## config.mk

```make
export PLATFORM = ihp-sg13g2
export DESIGN_NAME = telemetry_uart_tx
export DESIGN_NICKNAME = d
export VERILOG_FILES = /design/src/rtl/telemetry_uart_tx.sv
export SDC_FILE = /design/constraint.sdc
export NUM_CORES = 1
export LEC_CHECK = 0
export BUFFER_PORTS_ARGS = -buffer_cell sg13g2_buf_1
export CAP_MARGIN = 40
export CORE_MARGIN = 20
export CORE_UTILIZATION = 25
export DETAILED_ROUTE_END_ITERATION = 6
export GPL_ROUTABILITY_DRIVEN = 0
export GPL_TIMING_DRIVEN = 0
export SYNTH_ARGS = -nofsm -noshare
export SYNTH_HDL_FRONTEND = slang
export SYNTH_SLANG_ARGS = --single-unit
```

## constraint.sdc

```tcl
create_clock -name FCLK_CLK0_0 -period 1 [get_ports FCLK_CLK0_0]
set_input_delay 0.15 -clock FCLK_CLK0_0 [delete_from_list [all_inputs] [get_ports FCLK_CLK0_0]]
set_output_delay 0.15 -clock FCLK_CLK0_0 [all_outputs]
set_load 0.02 [all_outputs]
```

## src/rtl/telemetry_uart_tx.sv

```systemverilog
// -----------------------------------------------------------------------------
// telemetry_uart_tx
//
// UART 8N1 transmitter for the telemetry downlink. On a send strobe in IDLE it
// latches the payload and transmits one frame on TxD:
//   START_BYTE, payload byte 0 .. PAYLOAD_BYTES-1, XOR checksum, STOP_BYTE
// Characters are 1 start bit, 8 data bits LSB first and 1 stop bit. Each bit
// lasts CLKS_PER_BIT cycles. Characters follow each other with no idle gap.
//
// Ports
//   FCLK_CLK0_0      in   system clock, rising edge
//   FCLK_RESET0_N_0  in   asynchronous active-low reset
//   send             in   request strobe, accepted only in IDLE
//   payload          in   8*PAYLOAD_BYTES bits, byte k = payload[8k+7:8k]
//   busy             out  high while a frame is being transmitted
//   done             out  one-cycle pulse after the last stop bit
//   TxD              out  registered serial line, idle high
// -----------------------------------------------------------------------------
module telemetry_uart_tx #(
  parameter int         CLKS_PER_BIT  = 434,
  parameter int         PAYLOAD_BYTES = 4,
  parameter logic [7:0] START_BYTE    = 8'h0A,
  parameter logic [7:0] STOP_BYTE     = 8'h08
) (
  input  logic                       FCLK_CLK0_0,
  input  logic                       FCLK_RESET0_N_0,
  input  logic                       send,
  input  logic [8*PAYLOAD_BYTES-1:0] payload,
  output logic                       busy,
  output logic                       done,
  output logic                       TxD
);

  localparam int BAUD_W = (CLKS_PER_BIT > 1) ? $clog2(CLKS_PER_BIT) : 1;
  localparam int BIDX_W = $clog2(PAYLOAD_BYTES + 3);

  localparam logic [BAUD_W-1:0] BAUD_LAST = BAUD_W'(CLKS_PER_BIT - 1);
  localparam logic [BIDX_W-1:0] BYTE_LAST = BIDX_W'(PAYLOAD_BYTES + 2);

  typedef enum logic [2:0] {
    S_IDLE,
    S_START,
    S_DATA,
    S_STOP,
    S_DONE
  } state_t;

  state_t                     r_state;
  logic [BAUD_W-1:0]          r_baud;
  logic [2:0]                 r_bit_idx;
  logic [BIDX_W-1:0]          r_byte_idx;
  logic [7:0]                 r_shift;
  logic [8*PAYLOAD_BYTES-1:0] r_payload;
  logic [7:0]                 r_chk;
  logic                       r_txd;
  logic                       r_busy;
  logic                       r_done;

  logic                       w_baud_tc;
  logic [BIDX_W-1:0]          w_byte_idx_nxt;
  logic [7:0]                 w_next_byte;

  // XOR of all payload bytes.
  function automatic logic [7:0] payload_xor(input logic [8*PAYLOAD_BYTES-1:0] pl);
    logic [7:0] acc;
    acc = 8'h00;
    for (int k = 0; k < PAYLOAD_BYTES; k++) begin
      acc = acc ^ pl[8*k +: 8];
    end
    return acc;
  endfunction

  // Frame byte at a given position: 0 = START_BYTE, 1..P = payload,
  // P+1 = checksum, P+2 = STOP_BYTE.
  function automatic logic [7:0] byte_at(input logic [BIDX_W-1:0]          idx,
                                         input logic [8*PAYLOAD_BYTES-1:0] pl,
                                         input logic [7:0]                 chk);
    logic [7:0] b;
    b = STOP_BYTE;
    if (idx == '0) begin
      b = START_BYTE;
    end else if (idx == BIDX_W'(PAYLOAD_BYTES + 1)) begin
      b = chk;
    end else begin
      for (int k = 0; k < PAYLOAD_BYTES; k++) begin
        if (idx == BIDX_W'(k + 1)) b = pl[8*k +: 8];
      end
    end
    return b;
  endfunction

  assign w_baud_tc      = (r_baud == BAUD_LAST);
  assign w_byte_idx_nxt = r_byte_idx + BIDX_W'(1);
  assign w_next_byte    = byte_at(w_byte_idx_nxt, r_payload, r_chk);

  assign busy = r_busy;
  assign done = r_done;
  assign TxD  = r_txd;

  always_ff @(posedge FCLK_CLK0_0 or negedge FCLK_RESET0_N_0) begin
    if (!FCLK_RESET0_N_0) begin
      r_state    <= S_IDLE;
      r_baud     <= '0;
      r_bit_idx  <= '0;
      r_byte_idx <= '0;
      r_shift    <= '0;
      r_payload  <= '0;
      r_chk      <= '0;
      r_txd      <= 1'b1;
      r_busy     <= 1'b0;
      r_done     <= 1'b0;
    end else begin
      // Baud counter runs only while a bit is on the line.
      if (r_state == S_START || r_state == S_DATA || r_state == S_STOP) begin
        r_baud <= w_baud_tc ? '0 : r_baud + BAUD_W'(1);
      end else begin
        r_baud <= '0;
      end

      case (r_state)
        S_IDLE: begin
          r_txd  <= 1'b1;
          r_busy <= 1'b0;
          r_done <= 1'b0;
          if (send) begin
            // Start bit goes out from the accepting edge itself.
            r_payload  <= payload;
            r_chk      <= payload_xor(payload);
            r_shift    <= START_BYTE;
            r_byte_idx <= '0;
            r_bit_idx  <= '0;
            r_txd      <= 1'b0;
            r_busy     <= 1'b1;
            r_state    <= S_START;
          end
        end

        S_START: begin
          if (w_baud_tc) begin
            r_txd     <= r_shift[0];
            r_shift   <= {1'b0, r_shift[7:1]};
            r_bit_idx <= '0;
            r_state   <= S_DATA;
          end
        end

        S_DATA: begin
          if (w_baud_tc) begin
            if (r_bit_idx == 3'd7) begin
              r_txd   <= 1'b1;
              r_state <= S_STOP;
            end else begin
              r_txd     <= r_shift[0];
              r_shift   <= {1'b0, r_shift[7:1]};
              r_bit_idx <= r_bit_idx + 3'd1;
            end
          end
        end

        S_STOP: begin
          if (w_baud_tc) begin
            if (r_byte_idx == BYTE_LAST) begin
              r_txd   <= 1'b1;
              r_busy  <= 1'b0;
              r_done  <= 1'b1;
              r_state <= S_DONE;
            end else begin
              // Next start bit follows the stop bit with no gap.
              r_byte_idx <= w_byte_idx_nxt;
              r_shift    <= w_next_byte;
              r_txd      <= 1'b0;
              r_state    <= S_START;
            end
          end
        end

        S_DONE: begin
          // send is deliberately ignored here, leaving one idle-high cycle.
          r_txd   <= 1'b1;
          r_busy  <= 1'b0;
          r_done  <= 1'b0;
          r_state <= S_IDLE;
        end

        default: begin
          r_txd   <= 1'b1;
          r_busy  <= 1'b0;
          r_done  <= 1'b0;
          r_state <= S_IDLE;
        end
      endcase
    end
  end

endmodule

```

After elaboration in Yosys (flattened, before gate mapping)
Cells that the tools add are included.

Register bits: 69. Latch bits: 0. Bits in writable memories: 0. Bits in read-only memories: 0. Input bits: 35. Output and inout bits: 3. Memories kept: 0.

$add $sub $neg: 3. $mul: 0. Divide/modulo/power cells: 0. Magnitude comparators: 0. Eq/ne operators: 19. Shifts and indexed selects: 0. Mux-type cells: 44. Bitwise gates (word level): 4. Reductions and logical operators: 15.

Operator list (number): 2-to-1 mux 8 bit (12); 2-to-1 mux 3 bit (12); case mux 8 bit (4 select lines) (1); XOR 8 bit (3); 2-to-1 mux 9 bit (2); equality test 3 x 2 -> 1 bit, second input constant (4); equality test 3 bit, second input constant (4); inequality test 2 bit, second input constant (6); case mux 3 bit (4 select lines) (1); 2-to-1 mux 1 bit (11); AND reduction 5 bit (2); adder 9 x 1 -> 9 bit, second input constant (1); equality test 9 bit, second input constant (1); case mux 3 bit (3 select lines) (1); AND reduction 7 bit (1); adder 3 x 1 -> 3 bit, second input constant (2); equality test 3 x 1 -> 1 bit, second input constant (2); zero test 3 bit (2); case mux 3 bit (2 select lines) (1); AND reduction 3 bit (2); inequality test 2 x 1 -> 1 bit, second input constant (2); case mux 1 bit (4 select lines) (1); AND reduction 4 bit (1); nonzero test 4 bit (1); 8 further kinds (9).

Longest topological paths before layout
Gate-level depths: netlist of the first run.

Word-level depth: 11. Depth in mapped cells: 8. Depth with buffers taken out: 5.

Worst setup path after synthesis of the first run
OpenSTA, ideal clock, no wires.

Path type: register to register. From: reg r_baud[0]. To: reg r_shift[1]. Library setup time: 118 ps. Data arrival time: 989 ps. Required time: 882 ps. Slack: -107 ps. Stages on the path, launching flop included: 7. Path buffers: 1. Path through: dfrbpq_1 > nand2_1 > or4_1 > o21ai_1 > buf_2 > nand2_2 > mux2_1.

Cells in the longest elaborated chain, start to end: 3. Elaborated cells between the ends (all ways): 5. Those cells by class: eq/ne: 4; reduce/logical: 1.

Ends and longest elaborated chain: start: declaration (line 49) `logic [BAUD_W-1:0] r_baud;`; start signal: assignment (line 115) `r_baud <= w_baud_tc ? '0 : r_baud + BAUD_W'(1);`; equality test 9 bit * (line 92) `assign w_baud_tc = (r_baud == BAUD_LAST);`; inequality test 2 bit (no line); AND reduction 7 bit (no line) *; end signal: assignment (line 141) `r_shift <= {1'b0, r_shift[7:1]};`; end signal: assignment (line 154) `r_shift <= {1'b0, r_shift[7:1]};`; end signal: assignment (line 170) `r_shift <= w_next_byte;`; end: declaration (line 52) `logic [7:0] r_shift;`.

Every way passes the cells marked *; elsewhere a longest branch is shown, timed or not. A chain may end at the register's enable or synchronous reset.

Final worst setup path of the first run
From: reg r_state[2]. To: reg r_shift[1].

Cells in the longest elaborated chain, start to end: 3. Elaborated cells between the ends (all ways): 13. Those cells by class: eq/ne: 9; mux: 1; reduce/logical: 3.

Ends and longest elaborated chain: start: declaration (line 48) `state_t r_state;`; start signal: assignment (line 102) `r_state <= S_IDLE;`; start signal: assignment (line 134) `r_state <= S_START;`; start signal: assignment (line 143) `r_state <= S_DATA;`; equality test 3 x 2 -> 1 bit (tied with other cells) (line 120) `case (r_state)`; inequality test 2 bit (no line) / nonzero test 4 bit (equally long branches); AND reduction 7 bit (no line).

Several ways; a longest one is shown, not always the timed one.

==> metrics.md, run 1 <==
| Metric | Value |
|---|---|
| Worst slack, placed | -0.739 ns |
| Htree depth | 4 |
| Mux share of post-synthesis cell area | between 10% and 20% |
| First-pass GRT wire length | about 23 mm |
| Die height | 201 um |
| Final Setup Violations | 58 |
| Die Span X | between 200 and 250 um |
| CP Class | flop to flop |
| Post-route setup slack | -0.175 ns |
| Most frequent cell after synthesis | dfrbpq_1 |
| Metal4 GRT Util | 0.222% |
| Failing checks | fanout limit, setup timing |
| Worst Path Required | 1.17 ns |
| Ranking of synthesized cells by area | dfrbpq_1 52%, mux2_1 12%, xnor2_1 6.5% |
| #FFs+latches synth | 69 |
| Tcrit/Tclk final | 117% |
| Lkg Pwr | around 1.1 uW |
| Worst Setup Start Kind | flop |
| Synth warnings | 1 |
| CP cell instances | buf_8, buf_2, nor2_2, buf_2, buf_4, and3_1, a22oi_1, mux2_1 |
| Dominant synthesized flop cell | dfrbpq_1 |
| Largest net degree at the start of global routing | 17 |
| Grt total ovfl | 0 |
| Vias per cell | around 6.5 |
| Post-synthesis compound-gate area fraction | 8.37% |
| GR Util Metal3 | under 10% |
| Mapped cell area | ~0.0065 mm^2 |
| Simple-gate share of the synthesized area | approximately 16% |
| Antenna-violating nets left | 0 |
| Synthesis-to-layout area growth | 40.0% |
| Register area share after synthesis | between 50% and 60% |
| Pins over their fanout limit | 1 |
| Die area | around 0.040 mm^2 |
| CTS tree | built |
| Clock-pin slew on the worst setup and hold paths | 0.03 ns |
| Post-route DRC | 0 |
| Share of layout cells above drive strength 1 | roughly a fifth |
| Worst skew pair latency | ~0.29 ns |
| XOR/XNOR Fraction of Synth Area | under 10% |
| Tap Cells | 0 |
| Clk_skew | ~0.0040 ns |
| Diode count | 0 |
| Vias in the first global route | roughly 3,200 |
| Top Usage Layer GRT | Metal2 |
| CTS Buffer Depth | 2 |
| Antenna violations before repair | 0 |
| Critical Path Max Stage Delay | around 0.19 ns |
| Unrepaired setup endpoints after global routing | true |
| Worst Max-Slew Pin Slew | around 0.25 ns |
| Tot GR Track Use | under 10% |
| Final HPWL DP | between 10 and 15 mm |
| Wirelength per Cell | roughly 32 um |
| CTS buffer count | 17 |
| Syn avg cell area | 18.5 um^2 |
| Clock sink count | 69 |
| CTS root buffer | buf_8 |
| Placed insts | around 410 |
| Boundary pin count | 38 |
| Final min period | about 1.2 ns |
| Top cells by count, synth | 69 x dfrbpq_1, 44 x mux2_1, 30 x nand2_1 |
| Drt pass-1 iters | 4 |
| Top cell type by total area after synthesis | dfrbpq_1 |
| Post-Syn Nets | between 300 and 400 |
| Max_slew headroom | between 90 and 100% |
| Crit. End Element | flop |
| Cells after Synth | 349 |
| DRT iter0 DRCs | 140 |
| Top cell type's share of synthesized area | 52.2% |
| Most frequent CP cell | buf_2 |
| Rows | 41 |
| Main combinational cell family by area after synthesis | simple AND/OR/NAND/NOR gates |
| Outcome | complete, but fails checks |
| Peak supply drop | 11,000 uV |
| Fin cells | between 400 and 500 |
| F_max | 851 MHz |
| Final count of hold timing violations | 0 |
| Max-Cap Viols | 0 |
| Pwr per Cell Area | between 800 and 900 mW/mm^2 |
| IO buf count | 37 |
| Nets | roughly 500 |
| DRT Wirelength | between 15 and 20 mm |
| Netlist cell types | 32 |
| Via Count | around 3,100 |
| Starting Density | 26.1% |
| Worst EP arrival | 1.35 ns |
| Slew Viols, Final | 0 |
| Worst Hold Class | primary input to flop |
| Core Area | roughly 0.025 mm^2 |
| Crit path max fanout | 8 |
| Crit-path slowest cell | dfrbpq_2 |
| GR Util Metal2 | between 10% and 20% |
[metal layers]
| layer | share of wire, % | wire length, um | vias up |
|---|---|---|---|
| Metal1 | - | - | 1524 |
| Metal2 | 51 | 7890 | 1493 |
| Metal3 | 42 | 6570 | 130 |
| Metal4 | 6.5 | 1000 | 0 |
| Metal5 | 0 | 0 | - |
[final cells by class]
type                            instances  area, um^2
Multi-Input combinational cell        249        2930
Fill cell                            1499       15800
Sequential cell                        69        3400
Inverter                               13        76.2
Clock inverter                         11        59.9
Buffer                                 11         276
Clock buffer                           21         778
Timing Repair Buffer                  110        1550
[cells in the final DEF, fill, tap and decap left out, types with 6 or more instances in the layout]
master / netlist / routed
buf_1: 11 / 78
dfrbpq_1: 69 / 59
mux2_1: 44 / 44
buf_16: 0 / 34
xnor2_1: 29 / 29
o21ai_1: 28 / 28
nand2_1: 30 / 24
inv_1: 12 / 23
nor2_1: 26 / 21
a22oi_1: 16 / 16
nand3_1: 15 / 15
buf_8: 2 / 14
buf_2: 4 / 13
and2_1: 11 / 10
dfrbpq_2: 0 / 10
a21oi_1: 11 / 9
nand2_2: 2 / 8
nor2_2: 1 / 6
and3_1: 6 / 6
[state kept, by name, indices dropped and copies added, names as in the netlist]
| name | count |
|---|---|
| r_baud | 9 |
| r_chk | 8 |
| r_bit_idx | 3 |
| TxD | 1 |
| r_shift | 8 |
| done | 1 |
| busy | 1 |
| r_state | 3 |
| r_byte_idx | 3 |
| r_payload | 32 |
[per-stage QoR]
| stage | util, % | setup TNS, ns | cell area, um^2 | hold WS, ns | total power [uW] |
|---|---|---|---|---|---|
| global route | 36.5 | -8.26 | 9060 | 0.0502 | 7460 |
| floorplan | - | -0.454 | 6480 | 0.247 | 3750 |
| CTS | 35.1 | -2.89 | 8730 | 0.0445 | 7330 |
| global placement | 27.2 | -76.32 | 6750 | 0.272 | 3850 |
| detailed placement | 28.0 | -26.55 | 6950 | 0.277 | 3850 |
| finish | 36.5 | -4.15 | 9060 | 0.0624 | 7310 |
[what timing repair did]
action	in CTS	in global routing
setup buffers	29	23
cloned	0	0
endpoints found under the setup margin	63	65
hold buffers	0	0
resized for setup	107	38
pin swaps	23	24
[cell families (layout without fill, tap and decap cells)]
kind of cell | count (synthesis) | count (layout)
and+or+nand+nor | 115 | 115
DFF | 69 | 69
AOI/OAI and AO/OA | 56 | 56
muxes | 44 | 44
xor gates and xnor gates | 34 | 34
buffers and inverters | 31 | 166
[critical path: cells and delay by family (launching register included)]
| family | cells | cell delay, ns |
|---|---|---|
| mux | 1 | 0.14 |
| buf+inv | 4 | 0.40 |
| compound gates | 1 | 0.10 |
| flops | 1 | 0.19 |
| simple gates | 2 | 0.22 |
[path summary, 6_finish.rpt]
path                                  from           end  slack [ns]  cells past startpoint
max                             r_state[2]    r_shift[1]       -0.17                      8
min                             payload[8]  r_payload[8]        0.06                      2
max reg2reg                     r_state[2]    r_shift[1]       -0.17                      8
min reg2reg                       r_chk[6]      r_chk[6]        0.28                      2
max in group asynchronous  FCLK_RESET0_N_0  r_payload[0]        0.20                      4
min in group asynchronous  FCLK_RESET0_N_0    r_state[0]        0.23                      2
[where the power goes]
part	internal [uW]	switching (uW)
Combinational	67.2	97.6
Clock	2470	1010
Sequential	3660	0
Total	6190	1110
(Power assumes the default switching activity.)
==> run 2: changes to the inputs <==
--- a/config.mk
+++ b/config.mk
@@ -11,7 +11,6 @@
 export CORE_UTILIZATION = 25
 export DETAILED_ROUTE_END_ITERATION = 6
 export GPL_ROUTABILITY_DRIVEN = 0
-export GPL_TIMING_DRIVEN = 0
 export SYNTH_ARGS = -nofsm -noshare
 export SYNTH_HDL_FRONTEND = slang
 export SYNTH_SLANG_ARGS = --single-unit
==> constraint.sdc (replaced) <==
create_clock -name FCLK_CLK0_0 -period 1 [get_ports FCLK_CLK0_0]
set_input_delay 0.2 -clock FCLK_CLK0_0 [delete_from_list [all_inputs] [get_ports FCLK_CLK0_0]]
set_output_delay 0.2 -clock FCLK_CLK0_0 [all_outputs]
set_load 0.02 [all_outputs]
==> run 2 against run 1 <==
  * The run still ends with fanout limit, setup timing unresolved
  * Final cell count is 3.5% higher
  * Setup slack improved by 0.081 ns
  * Critical path depth is 1 lower
  * Global-route usage down 0.86 points
  * Clock power shrank 1%
  * Highest routed layer is now Metal5
  * Via count is 7.3% lower
  * Design area shrank 4.1%
  * Largest power group unchanged
  * Power down 0.51%
==> metrics.md, run 2 (same netlist as run 1, synthesis figures left out) <==
| Metric | Value |
|---|---|
| Pins over their fanout limit | 1 |
| Wirelength per Cell | around 25 um |
| Die area | a little over 0.04 mm^2 |
| DRT Wirelength | 12.7 mm |
| Antenna violations before repair | 0 |
| Worst reg2reg path startpoint | r_baud[0] |
| First-pass GRT wire length | between 15 and 20 mm |
| CP Class | flop to flop |
| Clock-pin slew on the worst setup and hold paths | 0.03 ns |
| Final count of hold timing violations | 0 |
| R2r setup slk | -0.09 ns |
| F_max | ~910 MHz |
| Crit path buf inv count | 2 |
| Htree depth | 4 |
| Outcome | complete, but fails checks |
| Crit-path slowest cell | dfrbpq_2 |
| Nets | approximately 530 |
| Die height | between 200 and 250 um |
| Most flops, register | r_payload |
| CTS tree | built |
| Drt pass-1 iters | 4 |
| Biggest registers after layout | r_payload (32), r_baud (9) |
| CP cell instances | buf_1, buf_8, nand4_1, nor2_2, nand3_1, xor2_1, nor2_1 |
| Worst Setup Start Kind | flop |
| Worst slack, placed | -0.137 ns |
| Tot GR Track Use | between 4 and 5% |
| Worst Hold Class | primary input to flop |
| Fin Hold WS | 0.112 ns |
| Synthesis-to-layout area growth | 34.2% |
| Final HPWL DP | slightly below 10 mm |
| Clock sink count | just under 70 |
| Starting Density | 26.1% |
| Share of layout cells above drive strength 1 | around a fifth |
| Worst EP arrival | roughly 1.3 ns |
| Max reg flops | 32 |
| Worst setup path startpoint | r_baud[0] |
| Largest net degree at the start of global routing | 17 |
| Peak supply drop | about 15,000 uV |
| Most frequent cells in the layout | 93 x buf_1, 60 x dfrbpq_1, 44 x mux2_1 |
| R2R cell count | 7 |
| CP delay by family, top | simple AND/OR/NAND/NOR gates |
| Min-delay src | payload[8] |
| Tcrit/Tclk final | 109% |
| Cts-stage hold buffer count | 0 |
| Post-route setup slack | -0.0936 ns |
| Max-Cap Viols | 0 |
| DRT iter0 DRCs | 91 |
| Worst path depth | 7 |
| Tap Cells | 0 |
| Antenna-violating nets left | 0 |
| Critical Path Max Stage Delay | about 0.19 ns |
| Worst Path Required | 1.16 ns |
| Final min period | around 1.1 ns |
| Crit path max fanout | 5 |
| Diode count | 0 |
| Crit. End Element | flop |
| Via Count | approximately 3,000 |
| Rows | just over 40 |
| Vias per cell | ~5.8 |
| Vias in the first global route | roughly 3,000 |
| Unrepaired setup endpoints after global routing | true |
| CTS Buffer Depth | 2 |
| Failing checks | fanout limit, setup timing |
| CTS root buffer | buf_8 |
| IO buf count | 37 |
| Core Area | between 0.02 and 0.025 mm^2 |
| Boundary pin count | 38 |
| Crit path to | r_baud[8] |
| Die Span X | 201 um |
| Slew Viols, Final | 0 |
| Grt total ovfl | 0 |
| Most common cell after layout, fill and taps aside | buf_1 |
| CTS buffer count | 17 |
| Crit Reg-Reg Endpoint | r_baud[8] |
| Worst skew pair latency | 0.30 ns |
| Worst Max-Slew Pin Slew | approximately 0.23 ns |
| Pwr per Cell Area | ~840 mW/mm^2 |
| Clk_skew | 0.00870 ns |
| Final Setup Violations | 47 |
| Max_slew headroom | 90.9% |
| Lkg Pwr | approximately 1.1 uW |
| Post-route DRC | 0 |
## run 2: cell count changes in the layout (fill, tap and decap cells not counted), sizes merged
cell / before / now
buf: 142 / 159
## run 2: worst min path at each step
stage                     depth (start not counted)       endpoint
after detailed placement                          2       r_chk[4]
after global placement                            2       r_chk[5]
final                                             2   r_payload[8]
after CTS                                         2  r_payload[31]
after global routing                              2  r_payload[31]
after floorplan                                   2       r_chk[0]
## run 2: area by class of cell
class | instances | area [um^2]
fillers | 1589 | 16200
flip-flops and latches | 69 | 3400
multi-input cells | 249 | 2940
repair buffers | 142 | 1470
clock buffers | 17 | 749
inverters | 13 | 72.6
clock inverters | 11 | 59.9
## run 2: per-stage QoR
stage / instances / TNS [ns] / utilization (%) / cell area, um^2 / power (uW)
global route: 501 / -4.85 / 35.0 / 8690 / 7450
finish: 501 / -1.54 / 35.0 / 8690 / 7270
detailed placement: 456 / -4.39 / 29.8 / 7410 / 3860
CTS: 489 / -0.932 / 33.6 / 8350 / 7310
global placement: 456 / -3.86 / 29.8 / 7410 / 3860
floorplan: 349 / -0.454 / - / 6480 / 3750
## run 2: layer usage
| metal | track usage (%) | share of wire [%] | routed length, um | vias up |
|---|---|---|---|---|
| Metal1 | - | - | - | 1554 |
| Metal2 | 10.2 | 53 | 6730 | 1324 |
| Metal3 | 7.03 | 45 | 5710 | 36 |
| Metal4 | 0 | 1.5 | 191 | 3 |
| Metal5 | 0 | 0.17 | 21 | - |
## run 2: timing repair
item	4_1_cts	5_1_grt
endpoints found under the setup margin	52	58
resized for setup	21	41
gates cloned	0	0
setup buffers	6	14
pin swaps	5	24
## run 2: where the power goes
| group | switching, uW | internal (uW) | total (uW) |
|---|---|---|---|
| clock network | 1010 | 2420 | 3440 |
| logic | 97.0 | 76.4 | 174 |
| registers | 0 | 3660 | 3660 |
| total | 1110 | 6160 | 7270 |
